$ cat src/rtl/fp_div_pkg.sv
// fp_pkg: shared single-precision format constants, the fp32 field view and
// the divider FSM state encoding.
package fp_pkg;
    localparam int          FP_BIAS    = 127;
    localparam int          FP_EXP_W   = 8;
    localparam int          FP_MAN_W   = 23;
    localparam logic [31:0] FP_POS_INF = 32'h7F800000;

    typedef struct packed {
        logic                s;
        logic [FP_EXP_W-1:0] e;
        logic [FP_MAN_W-1:0] m;
    } fp32_t;

    typedef enum logic [1:0] {
        ST_IDLE = 2'd0,
        ST_DIV  = 2'd1,
        ST_NORM = 2'd2
    } div_state_e;
endpackage

$ cat src/rtl/fp_div_if.sv
// fp_div_if: start/done handshake and operand/result bus of the FP divider.
//   master : drives start, a, b; observes busy, done, result, div_by_zero
//   slave  : the divider side
interface fp_div_if;
    logic        start;
    logic [31:0] a;
    logic [31:0] b;
    logic        busy;
    logic        done;
    logic [31:0] result;
    logic        div_by_zero;

    modport master (output start, a, b, input busy, done, result, div_by_zero);
    modport slave  (input start, a, b, output busy, done, result, div_by_zero);
endinterface

$ cat src/rtl/fp_div_mant.sv
// fp_mant_div: 25-step radix-2 restoring divider for 24-bit mantissas.
//   clk, rst : clock, async active-high reset
//   i_clr    : clear the iteration counter
//   i_load   : load remainder from i_ma, clear quotient and counter
//   i_step   : produce one quotient bit (MSB first)
//   i_ma/i_mb: dividend / divisor mantissas in [1,2), hidden bit included
//   o_q      : quotient, o_q[24] has weight 1
//   o_cnt    : number of steps taken since load
module fp_mant_div (
    input  logic        clk,
    input  logic        rst,
    input  logic        i_clr,
    input  logic        i_load,
    input  logic        i_step,
    input  logic [23:0] i_ma,
    input  logic [23:0] i_mb,
    output logic [24:0] o_q,
    output logic [4:0]  o_cnt
);
    logic [25:0] r_rem;
    logic [24:0] r_q;
    logic [4:0]  r_cnt;
    logic [25:0] w_mb;
    logic        w_ge;
    logic [25:0] w_rem_nx;

    assign w_mb     = {2'b00, i_mb};
    assign w_ge     = (r_rem >= w_mb);
    // Remainder stays below 2*MB after each subtract, so the shift fits in 26 bits.
    assign w_rem_nx = (w_ge ? (r_rem - w_mb) : r_rem) << 1;

    always_ff @(posedge clk or posedge rst) begin
        if (rst) begin
            r_rem <= '0;
            r_q   <= '0;
            r_cnt <= '0;
        end else if (i_load) begin
            r_rem <= {2'b00, i_ma};
            r_q   <= '0;
            r_cnt <= '0;
        end else if (i_step) begin
            r_rem <= w_rem_nx;
            r_q   <= {r_q[23:0], w_ge};
            r_cnt <= r_cnt + 5'd1;
        end else if (i_clr) begin
            r_cnt <= '0;
        end
    end

    assign o_q   = r_q;
    assign o_cnt = r_cnt;
endmodule

$ cat src/rtl/fp_div.sv
// fp_div: sequential single-precision divider, result = a / b, truncated.
//   clk, rst : clock, async active-high reset
//   bus      : fp_div_if.slave (start/a/b in; busy/done/result/div_by_zero out)
// Fixed 27-cycle latency from the accepting edge to done, special cases included.
module fp_div
    import fp_pkg::*;
(
    input  logic     clk,
    input  logic     rst,
    fp_div_if.slave  bus
);
    div_state_e  r_state, w_next;
    fp32_t       r_a, r_b;
    logic        r_first, r_busy, r_done, r_dz;
    logic [31:0] r_result;

    logic        w_accept, w_load, w_step;
    logic [24:0] w_q;
    logic [4:0]  w_cnt;
    logic        w_sign, w_a_zero, w_b_zero;
    logic signed [9:0] w_exp;
    logic [22:0] w_frac;
    logic [31:0] w_res;

    fp_mant_div u_mant (
        .clk    (clk),
        .rst    (rst),
        .i_clr  (w_accept),
        .i_load (w_load),
        .i_step (w_step),
        .i_ma   ({1'b1, r_a.m}),
        .i_mb   ({1'b1, r_b.m}),
        .o_q    (w_q),
        .o_cnt  (w_cnt)
    );

    always_ff @(posedge clk or posedge rst) begin
        if (rst) r_state <= ST_IDLE;
        else     r_state <= w_next;
    end

    // First DIV cycle loads the mantissa divider from the latched operands,
    // the following 25 cycles each produce one quotient bit.
    always_comb begin
        w_next   = r_state;
        w_accept = 1'b0;
        w_load   = 1'b0;
        w_step   = 1'b0;
        case (r_state)
            ST_IDLE: if (bus.start) begin
                w_accept = 1'b1;
                w_next   = ST_DIV;
            end
            ST_DIV: begin
                if (r_first) begin
                    w_load = 1'b1;
                end else begin
                    w_step = 1'b1;
                    if (w_cnt == 5'd24) w_next = ST_NORM;
                end
            end
            ST_NORM: w_next = ST_IDLE;
            default: w_next = ST_IDLE;
        endcase
    end

    assign w_sign   = r_a.s ^ r_b.s;
    assign w_a_zero = (r_a.e == '0);
    assign w_b_zero = (r_b.e == '0);
    // Quotient of two [1,2) mantissas lies in (0.5,2): at most one left shift.
    assign w_exp    = $signed({2'b00, r_a.e}) - $signed({2'b00, r_b.e})
                    + (w_q[24] ? 10'sd127 : 10'sd126);
    assign w_frac   = w_q[24] ? w_q[23:1] : w_q[22:0];

    always_comb begin
        w_res = {w_sign, w_exp[7:0], w_frac};
        if (w_b_zero)             w_res = FP_POS_INF | {w_sign, 31'h0};
        else if (w_a_zero)        w_res = {w_sign, 31'h0};
        else if (w_exp >= 10'sd255) w_res = FP_POS_INF | {w_sign, 31'h0};
        else if (w_exp <= 10'sd0) w_res = {w_sign, 31'h0};
    end

    always_ff @(posedge clk or posedge rst) begin
        if (rst) begin
            r_a      <= '0;
            r_b      <= '0;
            r_first  <= 1'b0;
            r_busy   <= 1'b0;
            r_done   <= 1'b0;
            r_dz     <= 1'b0;
            r_result <= '0;
        end else begin
            r_done <= 1'b0;
            // A start on the done cycle keeps busy high.
            if (w_accept) begin
                r_a     <= bus.a;
                r_b     <= bus.b;
                r_first <= 1'b1;
                r_busy  <= 1'b1;
            end else if (r_done) begin
                r_busy  <= 1'b0;
            end
            if (w_load) r_first <= 1'b0;
            if (r_state == ST_NORM) begin
                r_done   <= 1'b1;
                r_result <= w_res;
                r_dz     <= w_b_zero;
            end
        end
    end

    assign bus.busy        = r_busy;
    assign bus.done        = r_done;
    assign bus.result      = r_result;
    assign bus.div_by_zero = r_dz;
endmodule

$ cat src/flat_wrapper.sv
// flat-port wrapper written by rule: the top's interface ports become plain ports
module fp_div_flat import fp_pkg::*;
  (clk, rst, bus_start, bus_a, bus_b, bus_busy, bus_done, bus_result, bus_div_by_zero);
  fp_div_if bus_i ();
  input  logic clk;
  input  logic rst;
  input wire logic [$bits(bus_i.start)-1:0] bus_start;
  input wire logic [$bits(bus_i.a)-1:0] bus_a;
  input wire logic [$bits(bus_i.b)-1:0] bus_b;
  output wire logic [$bits(bus_i.busy)-1:0] bus_busy;
  output wire logic [$bits(bus_i.done)-1:0] bus_done;
  output wire logic [$bits(bus_i.result)-1:0] bus_result;
  output wire logic [$bits(bus_i.div_by_zero)-1:0] bus_div_by_zero;
  assign bus_i.start = bus_start;
  assign bus_i.a = bus_a;
  assign bus_i.b = bus_b;
  assign bus_busy = bus_i.busy;
  assign bus_done = bus_i.done;
  assign bus_result = bus_i.result;
  assign bus_div_by_zero = bus_i.div_by_zero;
  fp_div u_core (.clk(clk), .rst(rst), .bus(bus_i));
endmodule
$ cat config.mk
export PLATFORM = asap7
export DESIGN_NAME = fp_div_flat
export DESIGN_NICKNAME = d
export VERILOG_FILES = /design/src/rtl/fp_div_pkg.sv /design/src/rtl/fp_div_if.sv /design/src/rtl/fp_div_mant.sv /design/src/rtl/fp_div.sv /design/src/flat_wrapper.sv
export SDC_FILE = /design/constraint.sdc
export NUM_CORES = 1
export LEC_CHECK = 0
export BUFFER_PORTS_ARGS = -buffer_cell BUFx4_ASAP7_75t_R
export CORE_AREA = 1 1 25.7 25.9
export CORNER = WC
export CTS_BUF_LIST = BUFx2_ASAP7_75t_R BUFx4_ASAP7_75t_R BUFx8_ASAP7_75t_R
export CTS_CLUSTER_DIAMETER = 15
export DETAILED_ROUTE_END_ITERATION = 12
export DIE_AREA = 0 0 26.7 26.9
export PLACE_DENSITY = 0.47
export SYNTH_ARGS = -nofsm -noshare
export SYNTH_HDL_FRONTEND = slang
export SYNTH_SLANG_ARGS = --single-unit
$ cat constraint.sdc
# times in ps, capacitances in fF
create_clock -name clk -period 2710 [get_ports clk]
set_clock_uncertainty 5 [all_clocks]
set_input_delay 542 -clock clk [delete_from_list [all_inputs] [get_ports clk]]
set_output_delay 542 -clock clk [all_outputs]
set_load 0.5 [all_outputs]
==> results of run 1 <==
-- placed cells by master, fill, tap and decap left out, drive strengths merged, types with 44 or more instances in the layout --
cell / n
XNOR2: 50
NAND2: 97
DFFASRHQN: 158
AND3: 60
OA21: 86
INV: 138
AO21: 81
BUF: 132
TIEHI: 158
OR3: 44
-- sequential cells by signal (all words and copies together), names as in the netlist --
register and count:
u_core.bus.result 32, u_core.r_a 32, u_core.r_b 32, u_core.u_mant.r_rem 26
u_core.u_mant.o_q 25, u_core.u_mant.o_cnt 5, u_core.r_state 2, u_core.bus.busy 1
u_core.bus.div_by_zero 1, u_core.bus.done 1, u_core.r_first 1
-- per-stage QoR --
step / cell area (um^2) / hold WS (ps) / setup WS, ps / util / power (W)
finish: 172 / 76.8 / 1823 / 0.284 / 0.000415
global route: 172 / 80.9 / 1790 / 0.284 / 0.000435
CTS: 172 / 77.1 / 1828 / 0.284 / 0.000418
detailed placement: 166 / 77.5 / 1724 / 0.275 / 0.000374
global placement: 166 / 77.7 / 1724 / 0.275 / 0.000373
floorplan: 157 / 74.1 / 1406 / - / 0.000352
-- area by class of cell --
cell class	count	area, um^2
multi-input combinational	711	77.1
clock buffer	17	2.97
timing repair buffer	115	11.5
fill	2832	433
clock inverter	15	2.41
inverter	127	5.72
sequential	158	59.9
tie	158	6.91
tap	182	5.31
-- per-layer routing --
layer,vias to the layer above,GRT usage
M7,-,0
M6,0,0
M5,0,0.0146
M4,58,0.0185
M3,358,0.108
M2,5891,0.132
M1,3957,-
-- worst min path at each step --
stage                         startpoint              endpoint  cells past startpoint
floorplan           u_core.u_mant.o_q[1]  u_core.u_mant.o_q[1]                      1
global placement    u_core.u_mant.o_q[1]  u_core.u_mant.o_q[1]                      1
detailed placement  u_core.u_mant.o_q[1]  u_core.u_mant.o_q[1]                      1
CTS                 u_core.u_mant.o_q[1]  u_core.u_mant.o_q[1]                      1
global route        u_core.u_mant.o_q[1]  u_core.u_mant.o_q[1]                      1
finish              u_core.u_mant.o_q[1]  u_core.u_mant.o_q[1]                      1
-- power groups by stage --
stage | combinational, W | sequential, W | clock, W
global placement | 0.000256 | 0.000117 | 0
finish | 0.000257 | 0.000115 | 0.0000433
floorplan | 0.000244 | 0.000108 | 0
global route | 0.000271 | 0.000118 | 0.0000460
CTS | 0.000258 | 0.000116 | 0.0000442
detailed placement | 0.000257 | 0.000117 | 0
-- cell families (layout without fill, tap and decap cells) --
logic type / Yosys count / after routing / share of synthesized area
buf+inv: 224 / 274 / 0.0885
compound gates: 312 / 312 / 0.235
fa+ha+maj: 18 / 18 / 0.0168
flops: 158 / 158 / 0.398
other cells: 1 / 158 / 0.000291
xor+xnor: 60 / 60 / 0.0641
simple gates: 321 / 321 / 0.197
==> run metrics, run 1 <==
run status=finished clean; number of max-cap violations=0; hold_buf cts=0; most frequent cell after synthesis=DFFASRHQNx1; M2 Wirelength=1400 um; crit path from=rst; Ports=102; Post-Route Setup TNS=0 ps; port bufs=101; top_reg_cell synth=DFFASRHQNx1; async set-reset flop share out of synthesis=1.00; Rows=91; CP Launch Type=input pin; chip width=26.7 um; Synth area leader=DFFASRHQNx1; wire length per cell=2.21 um; Inserted Diodes=0; Max Slew Vio Count=0; routability cong.=0.546; pwr dens=2420 mW/mm^2; initial DRC count=297; hpwl dp=2390 um; crit-path cells=BUFx4 -> INVx4 -> BUFx5 -> BUFx2; uppermost layer routed=M5; worst reg2reg path depth=12; Post-Syn Area=150 um^2; r2r setup slk=1893 ps; Inst Count DP=1451; worst-path fanout max=73; number of global-route vias before repair=9424; largest net degree at the start of global routing=74; top cells by area, synth=DFFASRHQNx1, OA21x2, NAND2x1; top cell type's share of synthesized area=0.398; worst-skew pair later-pin latency=98 ps; Non-Filler Instances=1483; post-synthesis area per instance=0.137 um^2; Layout Nets=1357; first-pass GRT wire length=5080 um; Sw Ratio=0.406; Initial Util=0.249; count of clock tree sinks=158; Antenna Violating Nets Remaining=0; CP Buf/Inv Count=4; fmax=1130 MHz; post-synthesis sequential area ratio=0.398; die height=26.9 um; clock tree buffer depth=2; CTS HTree Levels=4; Crit path arrival time=1002 ps; Clk pwr share=0.104; reg2reg end=u_core.bus.result[30]; Worst Setup End Kind=asynchronous set/reset pin; Peak VDD IR=672 uV; DR vias=10.3k; P_sw=0.000168 W; Worst path depth=4; Resized Gates After CTS=0; internal cell power=0.000245 W; Synth top cells by count=DFFASRHQNx1, INVx1, NAND2x1; Leak=1700 nW; CP Data Required Time=2825 ps; fin crit share=0.327; Crit-path slowest cell=BUFx5; critical path's top delay family=buffers and inverters; Core ar.=605 um^2; minimum clock period=887 ps; flop and latch count out of synthesis=158; Hold Fails Final Rpt=0; CTS Buf Count=17; Vias/cell=6.92; wire length on M4=217 um; setup bufs post-CTS=0; unrepaired setup endpoints after global routing=no; part of the power in combinational logic=0.618; final setup violating endpoints=0; Initial DRT Pass Iterations=4; Global Route Usage Sum=0.0557; CTS tree=built; Critical Path Max Stage Delay=148 ps; Seq pwr share=0.277; FF-to-FF Start=u_core.r_b[23]; fraction of layout cells with a size suffix above 1=0.307; Synth cell types=51; worst setup path endpoint=u_core.r_b[4]; GRT overflow=0; YS warnings=1; actual slew at the worst max-slew pin=246 ps; Syn Inst Count=1094; M3 routed WL=1560 um; Root Driver=BUFx8; area delta synth->final=14.2%; min-delay worst type=register to register; relative slew slack=0.230; Clk pin slew, worst setup/hold paths=27 ps; Routed WL=3280 um; die area=718 um^2; DRC Markers=0; crit path kind=input pin to asynchronous set/reset pin
Note: power is estimated with default switching activity, not from simulation.
==> inputs of run 2 (changes only) <==
Settings changed: PLACE_DENSITY 0.47 to 0.48.
Clock period 2710 ps to 794 ps, I/O delays scaled along.
==> run 2 against run 1 <==
Compared with the run above: setup slack worse by 1800 ps; via count is 1.0% higher; hold slack better by 2.2 ps; largest power group unchanged; clock power grew to 3.4 times the previous value; clock-buffer cell count is 1 higher; routed wire length is 0.27% higher; critical path type is now register to register.
==> run metrics, run 2 (synthesis results as in run 1) <==
Hold Fails Final Rpt=0 (unchanged); grt M3 use=0.106 (-0.00135); DRC Markers=0 (unchanged); GR Util M4=0.0178 (-0.000758); Seq pwr share=0.274 (-0.003); routability cong.=0.535 (-2.0%); Max Slew Vio Count=0 (unchanged); Core ar.=605 um^2 (unchanged); fmax=1370 MHz; Peak VDD IR=2060 uV (+210%); Leak=1710 nW (+0.45%); Post-Route Setup TNS=0 ps (unchanged); Antenna Violating Nets Remaining=0 (unchanged); Inst Count DP=1455 (+0.28%); minimum clock period=729 ps; pwr dens=8230 mW/mm^2 (+240%); Clk pin slew, worst setup/hold paths=28 ps (about the same); Initial Util=0.249 (unchanged); Resized Gates After CTS=0 (unchanged); Global Route Usage Sum=0.0568 (+0.00107); Power Total=0.00141 W (+240%); first-pass GRT wire length=5160 um (+1.5%); M3 routed WL=1570 um (+0.90%); hpwl dp=2430 um (+1.7%); CP Data Required Time=858 ps (-1967 ps); DR vias=10.4k (+1.0%); crit path kind=register to register; Inserted Diodes=0 (unchanged); relative slew slack=0.273 (+0.0426); Ports=102 (unchanged); chip width=26.7 um (unchanged); part of the power in combinational logic=0.623 (+0.005); Rows=91 (unchanged); internal cell power=0.000839 W (+240%); Non-Filler Instances=1486 (+0.20%); CP Launch Type=register; most frequent cells in the layout=DFFASRHQNx1, TIEHIx1, INVx1; Initial DRT Pass Iterations=4 (unchanged); Layout Nets=1361 (+0.29%); CTS tree=built; clock tree buffer depth=2 (unchanged); die height=26.9 um (unchanged); wire length on M4=187 um (-14%); FF-to-FF Start=u_core.r_b[23]; hold_buf cts=0 (unchanged); hold wc startpoint=u_core.u_mant.o_q[1]; port bufs=101 (unchanged); Vias/cell=6.98 (+0.84%); Worst Setup End Kind=register; Routed WL=3290 um (+0.27%); min-delay worst type=register to register; Crit path arrival time=793 ps (-208 ps); area delta synth->final=14.3% (about the same); fraction of layout cells with a size suffix above 1=0.308 (+0.00160); GR peak layer=M2; M2 Usage GRT=0.135 (+0.00295); worst-skew pair later-pin latency=100 ps (+2 ps); hold_ws=79.0 ps (+2.17 ps); Root Driver=BUFx8; CTS HTree Levels=4 (unchanged); M2 Wirelength=1400 um (+0.14%); run status=finished clean; largest net degree at the start of global routing=88 (+19%); P_sw=0.000574 W (+240%); worst-path fanout max=23 (-68%); initial DRC count=262 (-12%); number of global-route vias before repair=9408 (-0.17%); die area=718 um^2 (unchanged); count of clock tree sinks=158 (unchanged); wire length per cell=2.21 um (about the same); setup bufs post-CTS=0 (unchanged); actual slew at the worst max-slew pin=233 ps (-13.6 ps); unrepaired setup endpoints after global routing=no; fin crit share=0.919; Sw Ratio=0.406 (about the same); crit path from=u_core.r_b[23]; number of max-cap violations=0 (unchanged); GRT overflow=0 (unchanged); Clk pwr share=0.103 (about the same); final setup violating endpoints=0 (unchanged); CTS Buf Count=17 (unchanged)
run 2: cell types whose count changed in the layout (fill, tap and decap cells not counted):
cell	delta
BUFx6f	+2
BUFx3	+2
BUFx8	+1
BUFx2	+2
INVx6	+3
CKINVDCx6p67	-1
INVx3	-2
INVx8	-2
BUFx5	-2
run 2: cell type report:
class / count / area [um^2]
tie: 158 / 6.91
clock inverter: 13 / 1.94
timing repair buffer: 119 / 11.8
clock buffer: 18 / 3.15
sequential: 158 / 59.9
tap: 182 / 5.31
fill: 2811 / 433
multi-input combinational: 711 / 77.1
inverter: 127 / 5.74
run 2: critical path, stage by stage, from the launching register on:
cell and delay, ps:
DFFASRHQNx1 119, INVx1 35, NAND2x1 23, FAx1 53
INVx1 29, MAJx2 48, AO221x1 43, OA211x2 63
XNOR2x2 48, NAND3x1 42, AO31x2 47, OA211x2 83
AO32x1 53
run 2: worst paths after layout:
kind / to / slack [ps] / cells past startpoint
min in group asynchronous: u_core.r_a[29] / 111 / 2
setup reg to reg: u_core.bus.result[13] / 65 / 12
hold / removal: u_core.u_mant.o_q[1] / 79 / 1
max in group asynchronous: u_core.r_b[10] / 481 / 3
hold reg to reg: u_core.u_mant.o_q[1] / 79 / 1
setup / recovery: u_core.bus.result[13] / 65 / 12
run 2: stage by stage:
stage	worst slack (ps)	util	instance area, um^2
after floorplan	86.6	-	157
after global placement	75.0	0.276	167
after detailed placement	69.3	0.276	167
after CTS	66.0	0.284	172
after global routing	38.0	0.284	172
final	64.6	0.284	172
run 2: metal layers:
layer | share of wire | up-vias
M6 | 0 | 0
M5 | 0.037 | 0
M4 | 0.057 | 66
M2 | 0.43 | 5990
M1 | - | 3963
M7 | 0 | -
M3 | 0.48 | 352
run 2: power by group through the flow:
stage / clock network [W] / logic [W] / registers, W
after CTS: 0.000149 / 0.000886 / 0.000389
after detailed placement: 0 / 0.000883 / 0.000393
after floorplan: 0 / 0.000828 / 0.000367
after global placement: 0 / 0.000880 / 0.000393
final: 0.000146 / 0.000881 / 0.000388
after global routing: 0.000155 / 0.000933 / 0.000396
==> inputs of run 3 (changes only) <==
Settings changed: CORE_AREA 1 1 25.7 25.9 to 1 1 23.5 23.7, DIE_AREA 0 0 26.7 26.9 to 0 0 24.5 24.7, PLACE_DENSITY 0.48 to 0.54.
==> run 3 against run 2 <==
Compared with the run above: global-route usage increased by 0.76 points; non-clock buffer count unchanged; setup slack lost 12 ps; hold slack lost 1.2 ps; cell area fell by 0.47%; critical path type unchanged; largest power group unchanged.
==> run metrics, run 3 (synthesis results as in run 1) <==
Antenna Violating Nets Remaining=0 (unchanged); Root Driver=BUFx8; Max Slew Vio Count=0 (unchanged); Rows=83 (-8.8%); final setup violating endpoints=0 (unchanged); largest net degree at the start of global routing=87 (-1.1%); Crit path arrival time=804 ps (+11 ps); wire length per cell=2.12 um (-4.1%); Clk pin slew, worst setup/hold paths=28 ps (about the same); DRC Markers=0 (unchanged); Fillers=2460 (-12%); unrepaired setup endpoints after global routing=no; CP Launch Type=register; area delta synth->final=13.8%; DR vias=10.2k (-1.3%); Worst path depth=11 (-1); worst reg2reg path depth=11 (-1); relative slew slack=0.151 (-0.123); clock tree buffer depth=2 (unchanged); wire length on M4=198 um (+5.9%); port bufs=101 (unchanged); die area=605 um^2 (-16%); GRT overflow=0 (unchanged); setup bufs post-CTS=0 (unchanged); Non-Filler Instances=1471 (-1.0%); Inst Count DP=1439 (-1.1%); first-pass GRT wire length=4940 um (-4.3%); Critical Path Max Stage Delay=114 ps (-5 ps); Layout Nets=1361 (unchanged); run status=finished clean; count of clock tree sinks=158 (unchanged); hpwl dp=2310 um (-4.7%); r2r setup slk=53 ps (-12 ps); CP Buf/Inv Count=1 (-1); CP Data Required Time=857 ps (about the same); fin crit share=0.934 (+0.0149); Crit-path slowest cell=DFFASRHQNx1; Resized Gates After CTS=0 (unchanged); routability cong.=0.546 (+2.0%); hold_buf cts=0 (unchanged); Worst Setup End Kind=register; Inserted Diodes=0 (unchanged); crit path kind=register to register; Routed WL=3120 um (-5.1%); critical path's top delay family=simple AND/OR/NAND/NOR gates; CTS HTree Levels=4 (unchanged); M2 Wirelength=1300 um (-7.6%); Post-Route Setup TNS=0 ps (unchanged); number of global-route vias before repair=9450 (+0.45%); crit-path cells=AND2x2 -> FAx1 -> MAJx2 -> OA211x2 -> OA21x2 -> OAI21x1 -> AO21x1 -> NAND2x1 -> BUFx2 -> AND4x1 -> OR3x1; chip width=24.5 um (-8.2%); number of max-cap violations=0 (unchanged); pwr dens=8260 mW/mm^2 (+0.43%); worst-path fanout max=15 (-35%); min-delay worst type=register to register; die height=24.7 um (-8.2%); hold depth=1 (unchanged); Hold Fails Final Rpt=0 (unchanged); actual slew at the worst max-slew pin=272 ps (+39.2 ps); Initial DRT Pass Iterations=4 (unchanged); Core ar.=503 um^2 (-17%); worst-skew pair later-pin latency=100 ps (about the same); fmax=1350 MHz (-1.6%); minimum clock period=741 ps (+11.8 ps); Leak=1710 nW (about the same); Peak VDD IR=2360 uV (+15%); fraction of layout cells with a size suffix above 1=0.309 (+0.000530); Global Route Usage Sum=0.0644 (+0.00758); Ports=102 (unchanged); CTS Buf Count=17 (unchanged); CTS tree=built; initial DRC count=245 (-6.5%); most frequent cells in the layout=DFFASRHQNx1, TIEHIx1, INVx1; M3 routed WL=1510 um (-4.4%); Initial Util=0.299 (+0.0502); Vias/cell=6.96 (-0.30%)
==> run 3: cell types whose count changed in the layout (fill, tap and decap cells not counted), sizes merged <==
cell | before | now
CKINVDC | 3 | 1
INV | 137 | 141
BUF | 137 | 136
==> run 3: report_power, final <==
group,total [W],switching (W),internal [W]
logic,0.000879,0.000402,0.000476
registers,0.000388,0.0000924,0.000295
clock network,0.000147,0.0000804,0.0000664
total,0.00141,0.000575,0.000837
==> run 3: final timing paths <==
path	to	startpoint
setup / recovery	u_core.u_mant.r_rem[9]	u_core.u_mant.r_rem[0]
hold / removal	u_core.u_mant.o_q[1]	u_core.u_mant.o_q[1]
setup reg to reg	u_core.u_mant.r_rem[9]	u_core.u_mant.r_rem[0]
hold reg to reg	u_core.u_mant.o_q[1]	u_core.u_mant.o_q[1]
max in group asynchronous	u_core.bus.result[15]	rst
min in group asynchronous	u_core.r_b[30]	rst
==> run 3: area by class of cell <==
type,count,area [um^2],area share
inverter,127,5.74,0.0336
multi-input combinational,711,77.1,0.451
tie,158,6.91,0.0404
timing repair buffer,119,11.8,0.0691
tap,166,4.84,0.0283
clock inverter,15,1.78,0.0104
clock buffer,17,2.97,0.0174
sequential,158,59.9,0.350
==> run 3: per-stage QoR <==
stage	setup slack (ps)	instance area [um^2]	hold WS, ps	power [W]	utilization
floorplan	86.6	157	74.1	0.00120	-
finish	52.8	171	77.8	0.00141	0.340
CTS	58.6	171	77.2	0.00142	0.340
detailed placement	63.3	166	77.5	0.00127	0.330
global placement	79.3	166	76.8	0.00127	0.330
global route	27.7	171	78.9	0.00148	0.340
==> run 3: metal layers <==
metal / vias up / share of wire / global-route usage
M7: - / 0 / 0
M6: 0 / 0 / 0
M5: 0 / 0.039 / 0.0259
M4: 64 / 0.063 / 0.0191
M3: 368 / 0.48 / 0.123
M2: 5840 / 0.42 / 0.148
M1: 3964 / - / -
